--- src/rtl/clock_pkg.sv ---
// Shared types, digit limits and load validation for the
// time-of-day and alarm-setting blocks.
package clock_pkg;

  typedef enum logic [1:0] {
    RUN,
    HOLD,
    RESP
  } state_t;

  localparam logic [2:0] SEC_TENS_MAX = 3'd5;
  localparam logic [3:0] UNITS_MAX = 4'd9;
  localparam logic [1:0] HOUR_TENS_MAX = 2'd2;
  localparam logic [3:0] HOUR_UNITS_MAX_AT_20 = 4'd3;

  typedef struct packed {
    logic [1:0] hl;
    logic [3:0] hr;
    logic [2:0] ml;
    logic [3:0] mr;
    logic [2:0] sl;
    logic [3:0] sr;
  } tod_t;

  function automatic logic load_ok(
    input logic [1:0] hl,
    input logic [3:0] hr,
    input logic [2:0] ml,
    input logic [3:0] mr
  );
    logic ok;
    ok = (hl <= HOUR_TENS_MAX)
      && (hr <= UNITS_MAX)
      && (ml <= SEC_TENS_MAX)
      && (mr <= UNITS_MAX);
    if (hl == HOUR_TENS_MAX &&
        hr > HOUR_UNITS_MAX_AT_20)
      ok = 1'b0;
    return ok;
  endfunction

endpackage

--- src/rtl/time_keeper_if.sv ---
// Load handshake between the time-setting logic
// and the time-of-day core.
interface time_keeper_if;
  logic       load_valid;
  logic [1:0] i_hours_left;
  logic [3:0] i_hours_right;
  logic [2:0] i_minutes_left;
  logic [3:0] i_minutes_right;
  logic       load_ack;
  logic       load_err;

  modport master (
    output load_valid,
    output i_hours_left,
    output i_hours_right,
    output i_minutes_left,
    output i_minutes_right,
    input  load_ack,
    input  load_err
  );

  modport slave (
    input  load_valid,
    input  i_hours_left,
    input  i_hours_right,
    input  i_minutes_left,
    input  i_minutes_right,
    output load_ack,
    output load_err
  );
endinterface

--- src/rtl/tick_gen.sv ---
// Prescaler: counts enabled cycles and flags the
// terminal count of each second.
module tick_gen #(
  parameter int TICKS_PER_SEC = 50_000_000
) (
  input  logic clk,
  input  logic rst,
  input  logic en,
  input  logic clear,
  output logic tick
);
  localparam int W =
    (TICKS_PER_SEC > 1) ? $clog2(TICKS_PER_SEC) : 1;
  localparam logic [W-1:0] LAST =
    W'(TICKS_PER_SEC - 1);

  logic [W-1:0] cnt;

  assign tick = en && (cnt == LAST);

  always_ff @(posedge clk) begin
    if (rst) begin
      cnt <= '0;
    end else if (clear) begin
      cnt <= '0;
    end else if (en) begin
      cnt <= tick ? '0 : cnt + 1'b1;
    end
  end
endmodule

--- src/rtl/time_keeper.sv ---
// BCD hh:mm:ss time-of-day core with 1 Hz prescaler
// and validated hours/minutes load.
module time_keeper
  import clock_pkg::*;
#(
  parameter int TICKS_PER_SEC = 50_000_000
) (
  input  logic         clk,
  input  logic         rst,
  input  logic         hold,
  time_keeper_if.slave ld,
  output logic [1:0]   o_hours_left,
  output logic [3:0]   o_hours_right,
  output logic [2:0]   o_minutes_left,
  output logic [3:0]   o_minutes_right,
  output logic [2:0]   o_seconds_left,
  output logic [3:0]   o_seconds_right,
  output logic         sec_pulse,
  output logic         day_wrap
);
  state_t state, nxt;
  tod_t   t, t_inc;
  logic   fire, ok, tick, en, clr, wrap;
  logic   ack_q, err_q;

  assign fire = ld.load_valid && (state != RESP);
  assign ok = load_ok(ld.i_hours_left,
                      ld.i_hours_right,
                      ld.i_minutes_left,
                      ld.i_minutes_right);

  tick_gen #(
    .TICKS_PER_SEC(TICKS_PER_SEC)
  ) u_tick (
    .clk  (clk),
    .rst  (rst),
    .en   (en),
    .clear(clr),
    .tick (tick)
  );

  always_ff @(posedge clk) begin
    if (rst) state <= RUN;
    else     state <= nxt;
  end

  always_comb begin
    nxt = state;
    unique case (state)
      RUN:  nxt = fire ? RESP : (hold ? HOLD : RUN);
      HOLD: nxt = fire ? RESP : (hold ? HOLD : RUN);
      RESP: nxt = hold ? HOLD : RUN;
      default: nxt = RUN;
    endcase
  end

  // A load in the tick cycle wins: the prescaler
  // is stalled so the tick never fires.
  always_comb begin
    en  = 1'b0;
    clr = fire && ok;
    unique case (state)
      RUN:     en = !fire;
      default: en = 1'b0;
    endcase
  end

  always_comb begin
    t_inc = t;
    wrap  = 1'b0;
    if (t.sr != UNITS_MAX) begin
      t_inc.sr = t.sr + 4'd1;
    end else begin
      t_inc.sr = '0;
      if (t.sl != SEC_TENS_MAX) begin
        t_inc.sl = t.sl + 3'd1;
      end else begin
        t_inc.sl = '0;
        if (t.mr != UNITS_MAX) begin
          t_inc.mr = t.mr + 4'd1;
        end else begin
          t_inc.mr = '0;
          if (t.ml != SEC_TENS_MAX) begin
            t_inc.ml = t.ml + 3'd1;
          end else begin
            t_inc.ml = '0;
            unique case (1'b1)
              (t.hl == HOUR_TENS_MAX &&
               t.hr == HOUR_UNITS_MAX_AT_20): begin
                t_inc.hl = '0;
                t_inc.hr = '0;
                wrap     = 1'b1;
              end
              (t.hr == UNITS_MAX): begin
                t_inc.hr = '0;
                t_inc.hl = t.hl + 2'd1;
              end
              default: t_inc.hr = t.hr + 4'd1;
            endcase
          end
        end
      end
    end
  end

  always_ff @(posedge clk) begin
    if (rst) begin
      t         <= '0;
      ack_q     <= 1'b0;
      err_q     <= 1'b0;
      sec_pulse <= 1'b0;
      day_wrap  <= 1'b0;
    end else begin
      ack_q     <= fire && ok;
      err_q     <= fire && !ok;
      sec_pulse <= tick;
      day_wrap  <= tick && wrap;
      if (fire && ok) begin
        t <= '{hl: ld.i_hours_left,
               hr: ld.i_hours_right,
               ml: ld.i_minutes_left,
               mr: ld.i_minutes_right,
               sl: 3'd0,
               sr: 4'd0};
      end else if (tick) begin
        t <= t_inc;
      end
    end
  end

  assign ld.load_ack      = ack_q;
  assign ld.load_err      = err_q;
  assign o_hours_left     = t.hl;
  assign o_hours_right    = t.hr;
  assign o_minutes_left   = t.ml;
  assign o_minutes_right  = t.mr;
  assign o_seconds_left   = t.sl;
  assign o_seconds_right  = t.sr;
endmodule

--- src/flat_wrapper.sv ---
// flat-port wrapper written by rule: the top's interface ports become plain ports
module time_keeper_flat import clock_pkg::*;
#(
  parameter int TICKS_PER_SEC = 50_000_000
)
  (clk, rst, hold, o_hours_left, o_hours_right, o_minutes_left, o_minutes_right, o_seconds_left, o_seconds_right, sec_pulse, day_wrap, ld_load_valid, ld_i_hours_left, ld_i_hours_right, ld_i_minutes_left, ld_i_minutes_right, ld_load_ack, ld_load_err);
  time_keeper_if ld_i ();
  input  logic clk;
  input  logic rst;
  input  logic hold;
  output logic [1:0] o_hours_left;
  output logic [3:0] o_hours_right;
  output logic [2:0] o_minutes_left;
  output logic [3:0] o_minutes_right;
  output logic [2:0] o_seconds_left;
  output logic [3:0] o_seconds_right;
  output logic sec_pulse;
  output logic day_wrap;
  input wire logic [$bits(ld_i.load_valid)-1:0] ld_load_valid;
  input wire logic [$bits(ld_i.i_hours_left)-1:0] ld_i_hours_left;
  input wire logic [$bits(ld_i.i_hours_right)-1:0] ld_i_hours_right;
  input wire logic [$bits(ld_i.i_minutes_left)-1:0] ld_i_minutes_left;
  input wire logic [$bits(ld_i.i_minutes_right)-1:0] ld_i_minutes_right;
  output wire logic [$bits(ld_i.load_ack)-1:0] ld_load_ack;
  output wire logic [$bits(ld_i.load_err)-1:0] ld_load_err;
  assign ld_i.load_valid = ld_load_valid;
  assign ld_i.i_hours_left = ld_i_hours_left;
  assign ld_i.i_hours_right = ld_i_hours_right;
  assign ld_i.i_minutes_left = ld_i_minutes_left;
  assign ld_i.i_minutes_right = ld_i_minutes_right;
  assign ld_load_ack = ld_i.load_ack;
  assign ld_load_err = ld_i.load_err;
  time_keeper #(.TICKS_PER_SEC(TICKS_PER_SEC)) u_core (.clk(clk), .rst(rst), .hold(hold), .ld(ld_i), .o_hours_left(o_hours_left), .o_hours_right(o_hours_right), .o_minutes_left(o_minutes_left), .o_minutes_right(o_minutes_right), .o_seconds_left(o_seconds_left), .o_seconds_right(o_seconds_right), .sec_pulse(sec_pulse), .day_wrap(day_wrap));
endmodule
--- config.mk ---
export PLATFORM = asap7
export DESIGN_NAME = time_keeper_flat
export DESIGN_NICKNAME = d
export VERILOG_FILES = /design/src/rtl/clock_pkg.sv /design/src/rtl/time_keeper_if.sv /design/src/rtl/tick_gen.sv /design/src/rtl/time_keeper.sv /design/src/flat_wrapper.sv
export SDC_FILE = /design/constraint.sdc
export NUM_CORES = 1
export LEC_CHECK = 0
export BUFFER_PORTS_ARGS = -buffer_cell BUFx3_ASAP7_75t_R
export CAP_MARGIN = 10
export CELL_PAD_IN_SITES_DETAIL_PLACEMENT = 1
export CELL_PAD_IN_SITES_GLOBAL_PLACEMENT = 1
export CORE_MARGIN = 1
export CORE_UTILIZATION = 46
export CORNER = BC
export DETAILED_ROUTE_END_ITERATION = 8
export GPL_TIMING_DRIVEN = 0
export HOLD_SLACK_MARGIN = 12.0
export PLACE_DENSITY_LB_ADDON = 0.1
export SYNTH_ARGS = -nofsm -noshare
export SYNTH_HDL_FRONTEND = slang
export SYNTH_SLANG_ARGS = --single-unit
--- constraint.sdc ---
# times in ps, capacitances in fF
create_clock -name clk -period 310 [get_ports clk]
set_input_delay 62 -clock clk [delete_from_list [all_inputs] [get_ports clk]]
set_output_delay 62 -clock clk [all_outputs]
set_load 3 [all_outputs]
==> results.py, run 1 <==
metrics = {
    "detailed_routing": {
        "drtPass1Iterations": 4,
        "wirelength_um": 877,
        "drc_errors": 0,
        "dr_total_vias": 3135,
        "wl_m3_um": 411,
        "antenna_left": 0,
        "drt_iter0_drc": 81,
        "via_per_inst": 7.09,
        "wire_per_inst_um": 1.98,
        "wl_m2_um": 379,
        "m4_length_um": 57,
    },
    "setup_path": {
        "crit_start": "u_core.u_tick.cnt[14]$_SDFFE_PP0P_",
        "r2r_cells": 7,
        "reg2reg_from": "u_core.u_tick.cnt[14]$_SDFFE_PP0P_",
        "path_common_cell": "OR4x1",
        "critPathSlowestCell": "DFFHQNx1",
        "reg2reg_slack_ps": 40,
        "crit_buf_inv": 1,
        "cp-end-kind": "flip-flop",
        "worstReg2RegEnd": "u_core.o_hours_right[2]$_SDFFE_PP0P_",
        "cp_slowest_stage_delay_ps": 57,
        "start_kind": "flip-flop",
        "crit_family": "simple AND/OR/NAND/NOR gates",
        "crit_fanout": 10,
        "required_ps": 346,
        "criticalPathCategory": "reg -> reg",
        "worstPathArrival_ps": 306,
        "path_cells": "OR4x1 > OR5x1 > OR4x1 > BUFx6f > NOR2x1 > AND5x1 > OA211x2",
    },
    "yosys": {
        "yosysTopAreaCellShare_pct": 36.9,
        "yosysSeqAreaShare_pct": 36.9,
        "syn-instance-count": 327,
        "synth.avg_cell_area_um2": 0.126,
        "synth_cell_types": 27,
        "yosys.area.top_type": "DFFHQNx1",
        "synthTopCellsByArea": "DFFHQNx1 37%, AND3x1 5.5%, NAND2x1 5.5%",
        "syn-num-nets": 344,
        "ys_ff_latch": 52,
        "synth_warnings": 1,
        "synthesis.area_um2": 41.1,
    },
    "floorplan": {
        "ios": 41,
        "coreArea_um2": 86.3,
        "start_util_pct": 47.7,
        "dieWidth_um": 11.5,
        "dieArea_um2": 131,
        "die_h_um": 11.5,
        "placementRows": 34,
    },
    "outcome": {
        "outcome": "complete, no violations",
    },
    "cts": {
        "clock_sinks": 52,
        "cts_inserted_buffers": 5,
        "cts_setup_buffers": 0,
        "htreeDepth": 2,
        "clockRootBuffer": "BUFx2",
        "clk_pin_slew_ps": 38,
        "cts_tree": "done",
        "clockBufferDepth": 2,
        "clk_latency_ps": 45,
        "ctsResizeCount": 0,
        "cts_hold_buffers": 0,
    },
    "timing": {
        "fin_skew_ps": 5.86,
        "grt_setup_unrepaired": "no",
        "timing.final.ws_setup_ps": 40.1,
        "timing.final.crit_share_pct": 87.1,
        "period_minus_slack_ps": 270,
        "max_slew_margin_pct": 85.2,
        "tightest_slew_ps": 47.4,
        "fmax_ghz": 3.70,
        "setup_tns_ps": 0,
        "final_max_slew_viol_count": 0,
        "hold_violations": 0,
        "setup_violations": 0,
    },
    "global_route": {
        "grt_use_total_pct": 8.07,
        "grt_max_degree": 17,
        "grt_pass1_vias": 3021,
        "grt_overflow": 0,
        "grt_pass1_wl_um": 1410,
    },
    "placed_design": {
        "pre_cts_ws_ps": 21.6,
        "finalWeightedCongestion": 0.538,
        "placement.io_buffers": 39,
        "hpwl_um": 667,
    },
    "power_and_ir_drop": {
        "power_leakage_nw": 30.5,
        "powerDensity_nw_per_um2": 10100,
        "total_power_mw": 0.480,
        "vdd_drop_max_v": 0.00318,
    },
    "final_layout": {
        "nFillCells": 635,
        "mostFrequentLayoutCell": "DFFHQNx1",
        "final_nets": 390,
        "area_growth_pct": 15.5,
        "drive_gt1_share_pct": 34.5,
        "n_antenna_cell": 0,
        "final_cell_mix": "52 x DFFHQNx1, 39 x BUFx3, 34 x INVx1",
    },
    "flow_run": {
        "cap_violations": 0,
    },
    "min_path": {
        "hold_path_class": "in -> reg",
        "min_path_cells": 2,
        "hp-start": "hold",
        "hold_end": "u_core.state[0]$_SDFF_PP0_",
    },
}
-- power breakdown --
part,switching (mW),internal (mW)
clock,0.0874,0.0726
combinational,0.0275,0.0272
sequential,0.00669,0.258
-- layout make-up --
type	instances	area (um2)	share of cell area, %
clock buffers	7	0.875	1.84
plain buffers	12	1.02	2.15
inverters	34	1.49	3.13
clock inverters	1	0.102	0.215
repair buffers	39	3.41	7.18
well taps	68	1.98	4.18
flip-flops and latches	52	15.2	31.9
multi-input cells	229	23.4	49.4
-- synthesized netlist by cell type (all sizes together) --
master,number
OR3,23
AOI21,1
AND3,26
OA211,10
XNOR2,8
AO221,2
INV,34
OR4,19
OAI21,8
NAND2,26
OA31,1
OA22,2
AND4,13
NOR2,13
BUF,12
AND2,14
OA21,13
AND5,4
XOR2,8
OR5,6
OR2,14
NOR3,3
AO21,11
AO32,3
NAND3,1
DFFHQN,52
-- registers in the layout (all words and copies together), names as in the netlist, 2 cells and up --
signal	flops
u_core.o_seconds_right	4
u_core.o_hours_left	2
u_core.u_tick.cnt	26
u_core.o_seconds_left	3
u_core.o_minutes_right	4
u_core.o_hours_right	4
u_core.o_minutes_left	3
u_core.state	2
-- how the worst max path moves through the flow --
stage	end	slack (ps)	depth (start not counted)
2_1_floorplan	u_core.u_tick.cnt[23]$_SDFFE_PP0P_	34	8
3_3_place_gp	u_core.u_tick.cnt[23]$_SDFFE_PP0P_	23	8
3_5_place_dp	u_core.o_hours_right[2]$_SDFFE_PP0P_	22	8
4_1_cts	u_core.o_hours_right[2]$_SDFFE_PP0P_	39	7
5_1_grt	u_core.o_hours_right[2]$_SDFFE_PP0P_	32	7
6_report	u_core.o_hours_right[2]$_SDFFE_PP0P_	40	7
-- through the flow --
stage / hold WS, ps / util (%) / cells / instance area [um2]
4_1_cts: 22.8 / 55.1 / 442 / 47.5
5_1_grt: 21.5 / 55.1 / 442 / 47.5
3_5_place_dp: 44.7 / 53.9 / 434 / 46.5
2_1_floorplan: 42.3 / - / 327 / 41.1
6_report: 24.3 / 55.1 / 442 / 47.5
3_3_place_gp: 44.7 / 53.9 / 434 / 46.5
-- per-layer routing --
| layer | vias to the layer above | track usage [%] | part of all wire, % |
|---|---|---|---|
| M7 | - | 0 | 0 |
| M3 | 133 | 15.3 | 47 |
| M4 | 32 | 1.65 | 6.5 |
| M2 | 1723 | 19.9 | 43 |
| M1 | 1247 | - | - |
| M6 | 0 | 0 | 0 |
| M5 | 0 | 2.55 | 3.2 |
-- cells by family (layout without fill, tap and decap cells) --
logic type,count (synthesis),in the layout,share of synthesized area [%]
simple gates,162,162,37.0
flops,52,52,36.9
buf+inv,46,93,6.10
compound gates,51,51,13.8
xor+xnor,16,16,6.24
Power figures use the tool's default switching activity.
==> run 2, diff against run 1 <==
--- a/config.mk
+++ b/config.mk
@@ -10,7 +10,7 @@
 export CELL_PAD_IN_SITES_DETAIL_PLACEMENT = 1
 export CELL_PAD_IN_SITES_GLOBAL_PLACEMENT = 1
 export CORE_MARGIN = 1
-export CORE_UTILIZATION = 46
+export CORE_UTILIZATION = 49
 export CORNER = BC
 export DETAILED_ROUTE_END_ITERATION = 8
 export GPL_TIMING_DRIVEN = 0
==> constraint.sdc (replaced) <==
# times in ps, capacitances in fF
create_clock -name clk -period 340 [get_ports clk]
set_input_delay 68 -clock clk [delete_from_list [all_inputs] [get_ports clk]]
set_output_delay 68 -clock clk [all_outputs]
set_load 3 [all_outputs]
==> run 2 against run 1 <==
  * Clock power decreased by 8%
  * First-iteration DRC count up 41%
  * Largest power group unchanged
  * Global-route usage increased by 0.75 points
  * Sequential power shrank 8.7%
  * Via count shrank 1.6%
  * Worst setup slack gained 30 ps
  * Clock skew is 0.31 ps lower
==> results.py, run 2 (synthesis gave the netlist of run 1 again) <==
metrics = {
    "detailed_routing": {
        "via_per_inst": 7.01,
        "dr_total_vias": 3084,
        "wirelength_um": 865,
        "antenna_left": 0,
        "drt_iter0_drc": 114,
        "drc_errors": 0,
        "wire_per_inst_um": 1.97,
        "drtPass1Iterations": 3,
    },
    "global_route": {
        "grt_overflow": 0,
        "grt_use_total_pct": 8.83,
        "grt_pass1_vias": 3015,
        "grt_pass1_wl_um": 1430,
        "grt_max_degree": 17,
    },
    "floorplan": {
        "coreArea_um2": 81.3,
        "dieArea_um2": 125,
        "die_h_um": 11.2,
        "placementRows": 33,
        "start_util_pct": 50.6,
        "ios": 41,
        "dieWidth_um": 11.2,
    },
    "final_layout": {
        "final_nets": 390,
        "final_cell_mix": "52 x DFFHQNx1, 39 x BUFx3, 34 x INVx1",
        "fin_area_um2": 47.4,
        "largest_register": "u_core.u_tick.cnt",
        "n_antenna_cell": 0,
        "largest_reg_flops": 26,
        "fin_util_pct": 58.3,
        "area_growth_pct": 15.4,
        "drive_gt1_share_pct": 34.5,
        "mostFrequentLayoutCell": "DFFHQNx1",
    },
    "setup_path": {
        "r2r_cells": 7,
        "start_kind": "flip-flop",
        "cp-end-kind": "flip-flop",
        "crit_fanout": 10,
        "required_ps": 375,
        "worstPathArrival_ps": 306,
        "criticalPathCategory": "reg -> reg",
    },
    "timing": {
        "hold_violations": 0,
        "setup_violations": 0,
        "period_minus_slack_ps": 270,
        "max_slew_margin_pct": 85.2,
        "timing.final.crit_share_pct": 79.5,
        "tightest_slew_ps": 47.4,
        "fin_skew_ps": 5.55,
        "fin_hold_ws_ps": 30.5,
        "setup_tns_ps": 0,
        "fmax_ghz": 3.70,
        "final_max_slew_viol_count": 0,
        "grt_setup_unrepaired": "no",
    },
    "cts": {
        "clockBufferDepth": 2,
        "clk_pin_slew_ps": 37,
        "clockRootBuffer": "BUFx2",
        "cts_tree": "done",
        "cts_hold_buffers": 0,
        "cts_inserted_buffers": 5,
        "ctsResizeCount": 0,
        "cts_setup_buffers": 0,
        "clock_sinks": 52,
        "clk_latency_ps": 45,
        "htreeDepth": 2,
    },
    "outcome": {
        "outcome": "complete, no violations",
    },
    "placed_design": {
        "placement.io_buffers": 39,
        "hpwl_um": 659,
        "place_area_um2": 46.5,
        "finalWeightedCongestion": 0.538,
    },
    "min_path": {
        "hold_path_class": "in -> reg",
        "min_path_cells": 2,
    },
    "flow_run": {
        "cap_violations": 0,
    },
    "power_and_ir_drop": {
        "vdd_drop_max_v": 0.00455,
        "power_leakage_nw": 30.5,
        "powerDensity_nw_per_um2": 9250,
        "total_power_mw": 0.438,
    },
}
[run 2: cell counts in the layout (fill, tap and decap cells not counted)]
No cell type changed its count.
[run 2: metrics by stage]
step / instances / setup WS (ps)
3_5_place_dp: 432 / 45.7
4_1_cts: 440 / 71.1
6_report: 440 / 69.6
2_1_floorplan: 327 / 58.0
5_1_grt: 440 / 60.4
3_3_place_gp: 432 / 46.8
[run 2: power by group]
part | internal (mW) | switching, mW
sequential | 0.236 | 0.00607
combinational | 0.0248 | 0.0251
clock | 0.0663 | 0.0805
total | 0.327 | 0.112
[run 2: path summary, 6_finish.rpt]
| path | from | to | slack (ps) |
|---|---|---|---|
| worst max register to register | u_core.u_tick.cnt[14]$_SDFFE_PP0P_ | u_core.o_hours_right[2]$_SDFFE_PP0P_ | 70 |
| worst max-delay path | u_core.u_tick.cnt[14]$_SDFFE_PP0P_ | u_core.o_hours_right[2]$_SDFFE_PP0P_ | 70 |
| worst min-delay path | hold | u_core.state[0]$_SDFF_PP0_ | 31 |
| worst min register to register | u_core.o_seconds_right[0]$_SDFFE_PP0P_ | u_core.o_seconds_right[0]$_SDFFE_PP0P_ | 47 |
[run 2: cell type report]
| cell class | instances | area [um2] |
|---|---|---|
| Buffer | 12 | 1.02 |
| Clock buffer | 7 | 0.875 |
| Clock inverter | 1 | 0.102 |
| Fill cell | 617 | 33.9 |
| Inverter | 34 | 1.49 |
| Multi-Input combinational cell | 229 | 23.4 |
| Sequential cell | 52 | 15.2 |
| Tap cell | 66 | 1.92 |
| Timing Repair Buffer | 39 | 3.41 |
[run 2: critical path, cell delays in order (launching register included)]
cell	delay, ps
DFFHQNx1	57
OR4x1	37
OR5x1	33
OR4x1	37
BUFx6f	22
NOR2x1	19
AND5x1	33
OA211x2	20
[run 2: metal layers]
metal	up-vias	wire (um)	global-route usage [%]
M7	-	0	0
M6	0	0	0
M5	0	27	2.43
M4	26	51	1.98
M3	119	403	16.7
M2	1692	382	21.8
M1	1247	-	-
==> run 3, diff against run 2 <==
--- a/config.mk
+++ b/config.mk
@@ -10,7 +10,7 @@
 export CELL_PAD_IN_SITES_DETAIL_PLACEMENT = 1
 export CELL_PAD_IN_SITES_GLOBAL_PLACEMENT = 1
 export CORE_MARGIN = 1
-export CORE_UTILIZATION = 49
+export CORE_UTILIZATION = 41
 export CORNER = BC
 export DETAILED_ROUTE_END_ITERATION = 8
 export GPL_TIMING_DRIVEN = 0
==> constraint.sdc (replaced) <==
# times in ps, capacitances in fF
create_clock -name clk -period 230 [get_ports clk]
set_input_delay 46 -clock clk [delete_from_list [all_inputs] [get_ports clk]]
set_output_delay 46 -clock clk [all_outputs]
set_load 3 [all_outputs]
==> run 3 against run 2 <==
  * Worst setup slack lost 86 ps
  * Core utilization is 4.5 points lower
  * Global-route usage decreased by 1.1 points
  * Cell count grew 10%
  * Combinational power rose by 64%
  * The run now ends with setup timing unresolved
  * Clock power grew 90%
  * Count of clock-buffer cells in the layout rose by 1
  * Largest cell class unchanged
==> results.py, run 3 (synthesis gave the netlist of run 1 again) <==
metrics = {
    "outcome": {
        "outcome": "complete, but fails checks",
        "violations": "setup timing",
    },
    "global_route": {
        "grt_use_total_pct": 7.75,
        "grt_max_degree": 17,
        "grt_pass1_vias": 3104,
        "grt_pass1_wl_um": 1490,
        "grt_overflow": 0,
    },
    "power_and_ir_drop": {
        "powerDensity_nw_per_um2": 13800,
        "power_leakage_nw": 37.6,
        "vdd_drop_max_v": 0.00622,
        "total_power_mw": 0.717,
    },
    "cts": {
        "clk_pin_slew_ps": 38,
        "clock_sinks": 52,
        "htreeDepth": 2,
        "clk_latency_ps": 45,
        "cts_inserted_buffers": 5,
        "clockRootBuffer": "BUFx2",
        "cts_tree": "done",
        "clockBufferDepth": 2,
    },
    "flow_run": {
        "cap_violations": 0,
    },
    "timing": {
        "max_slew_margin_pct": 84.3,
        "timing.final.crit_share_pct": 107,
        "setup_violations": 20,
        "hold_violations": 0,
        "fin_skew_ps": 4.98,
        "timing.final.ws_setup_ps": -16.3,
        "period_minus_slack_ps": 246,
        "grt_setup_unrepaired": "yes",
        "tightest_slew_ps": 50.3,
        "final_max_slew_viol_count": 0,
        "fmax_ghz": 4.06,
        "setup_tns_ps": -214,
    },
    "final_layout": {
        "fin_area_um2": 52.0,
        "final_cell_mix": "76 x BUFx3, 46 x DFFHQNx1, 34 x INVx1",
        "largest_reg_flops": 26,
        "final_nets": 428,
        "largest_register": "u_core.u_tick.cnt",
        "area_growth_pct": 26.5,
        "drive_gt1_share_pct": 43.4,
        "stdcell_count": 484,
        "n_antenna_cell": 0,
        "mostFrequentLayoutCell": "BUFx3",
    },
    "floorplan": {
        "ios": 41,
        "dieWidth_um": 12.0,
        "placementRows": 36,
        "die_h_um": 12.0,
        "dieArea_um2": 144,
        "start_util_pct": 42.6,
        "coreArea_um2": 96.6,
    },
    "placed_design": {
        "dpl.cell_count": 438,
        "finalWeightedCongestion": 0.534,
        "place_area_um2": 46.9,
        "hpwl_um": 661,
        "placement.io_buffers": 39,
    },
    "detailed_routing": {
        "wirelength_um": 950,
        "m4_length_um": 50,
        "drt_iter0_drc": 110,
        "antenna_left": 0,
        "drc_errors": 0,
        "via_per_inst": 6.74,
        "wire_per_inst_um": 1.96,
        "dr_total_vias": 3262,
        "wl_m2_um": 430,
        "drtPass1Iterations": 3,
        "wl_m3_um": 444,
    },
    "setup_path": {
        "start_kind": "flip-flop",
        "required_ps": 266,
        "cp-end-kind": "flip-flop",
        "criticalPathCategory": "reg -> reg",
        "worstPathArrival_ps": 282,
        "crit_fanout": 6,
    },
    "min_path": {
        "hold_path_class": "in -> reg",
    },
}
run 3: cell type report:
class	count	area [um2]
fillers	720	44.6
multi-input cells	229	23.7
flip-flops and latches	52	15.3
repair buffers	81	7.23
well taps	72	2.10
inverters	34	1.49
clock buffers	8	1.36
plain buffers	8	0.846
run 3: critical path: stages, from the launching register on:
cell and delay [ps]:
DFFHQNx1 49, OR4x1 34, OR5x1 28, OR4x1 37, BUFx6f 20, OR5x1 38
NOR2x1 10, OA211x2 19
run 3: repair_timing:
item                                    in CTS  in global routing
endpoints found under the setup margin      28                 23
endpoints found under the hold margin        2                  0
pin swaps                                   15                 18
hold buffers                                 2                  0
setup buffers                               20                 20
resized for setup                            6                  5
run 3: through the flow:
| stage | hold slack [ps] | setup WS, ps | utilization, % |
|---|---|---|---|
| after floorplan | 42.3 | -15.5 | - |
| after global placement | 44.6 | -26.4 | 48.6 |
| after detailed placement | 44.4 | -26.1 | 48.6 |
| after CTS | 16.6 | -18.8 | 52.1 |
| after global routing | 15.5 | -22.7 | 53.8 |
| final | 17.9 | -16.3 | 53.8 |
run 3: worst paths after layout:
path | startpoint | to | slack [ps] | cells after the start
worst min-delay path | ld_i_minutes_right[2] | u_core.o_minutes_right[2]$_SDFFE_PP0P_ | 18 | 2
worst min register to register | u_core.o_seconds_right[0]$_SDFFE_PP0P_ | u_core.o_seconds_right[0]$_SDFFE_PP0P_ | 49 | 1
worst max register to register | u_core.u_tick.cnt[15]$_SDFFE_PP0P_ | u_core.o_hours_right[1]$_SDFFE_PP0P_ | -16 | 7
worst max-delay path | u_core.u_tick.cnt[15]$_SDFFE_PP0P_ | u_core.o_hours_right[1]$_SDFFE_PP0P_ | -16 | 7
run 3: where the power goes:
| group | switching, mW | total [mW] | leakage (nW) | internal [mW] |
|---|---|---|---|---|
| Clock | 0.122 | 0.279 | 1.22 | 0.157 |
| Sequential | 0.00825 | 0.357 | 8.82 | 0.348 |
| Combinational | 0.0398 | 0.0816 | 27.6 | 0.0418 |
run 3: routing by layer:
metal	track usage, %	share of wire (%)	up-vias
M7	0	0	-
M6	0	0	0
M5	1.99	2.5	0
M4	2.12	5.3	24
M3	15.0	47	123
M2	18.6	45	1792
M1	-	-	1323
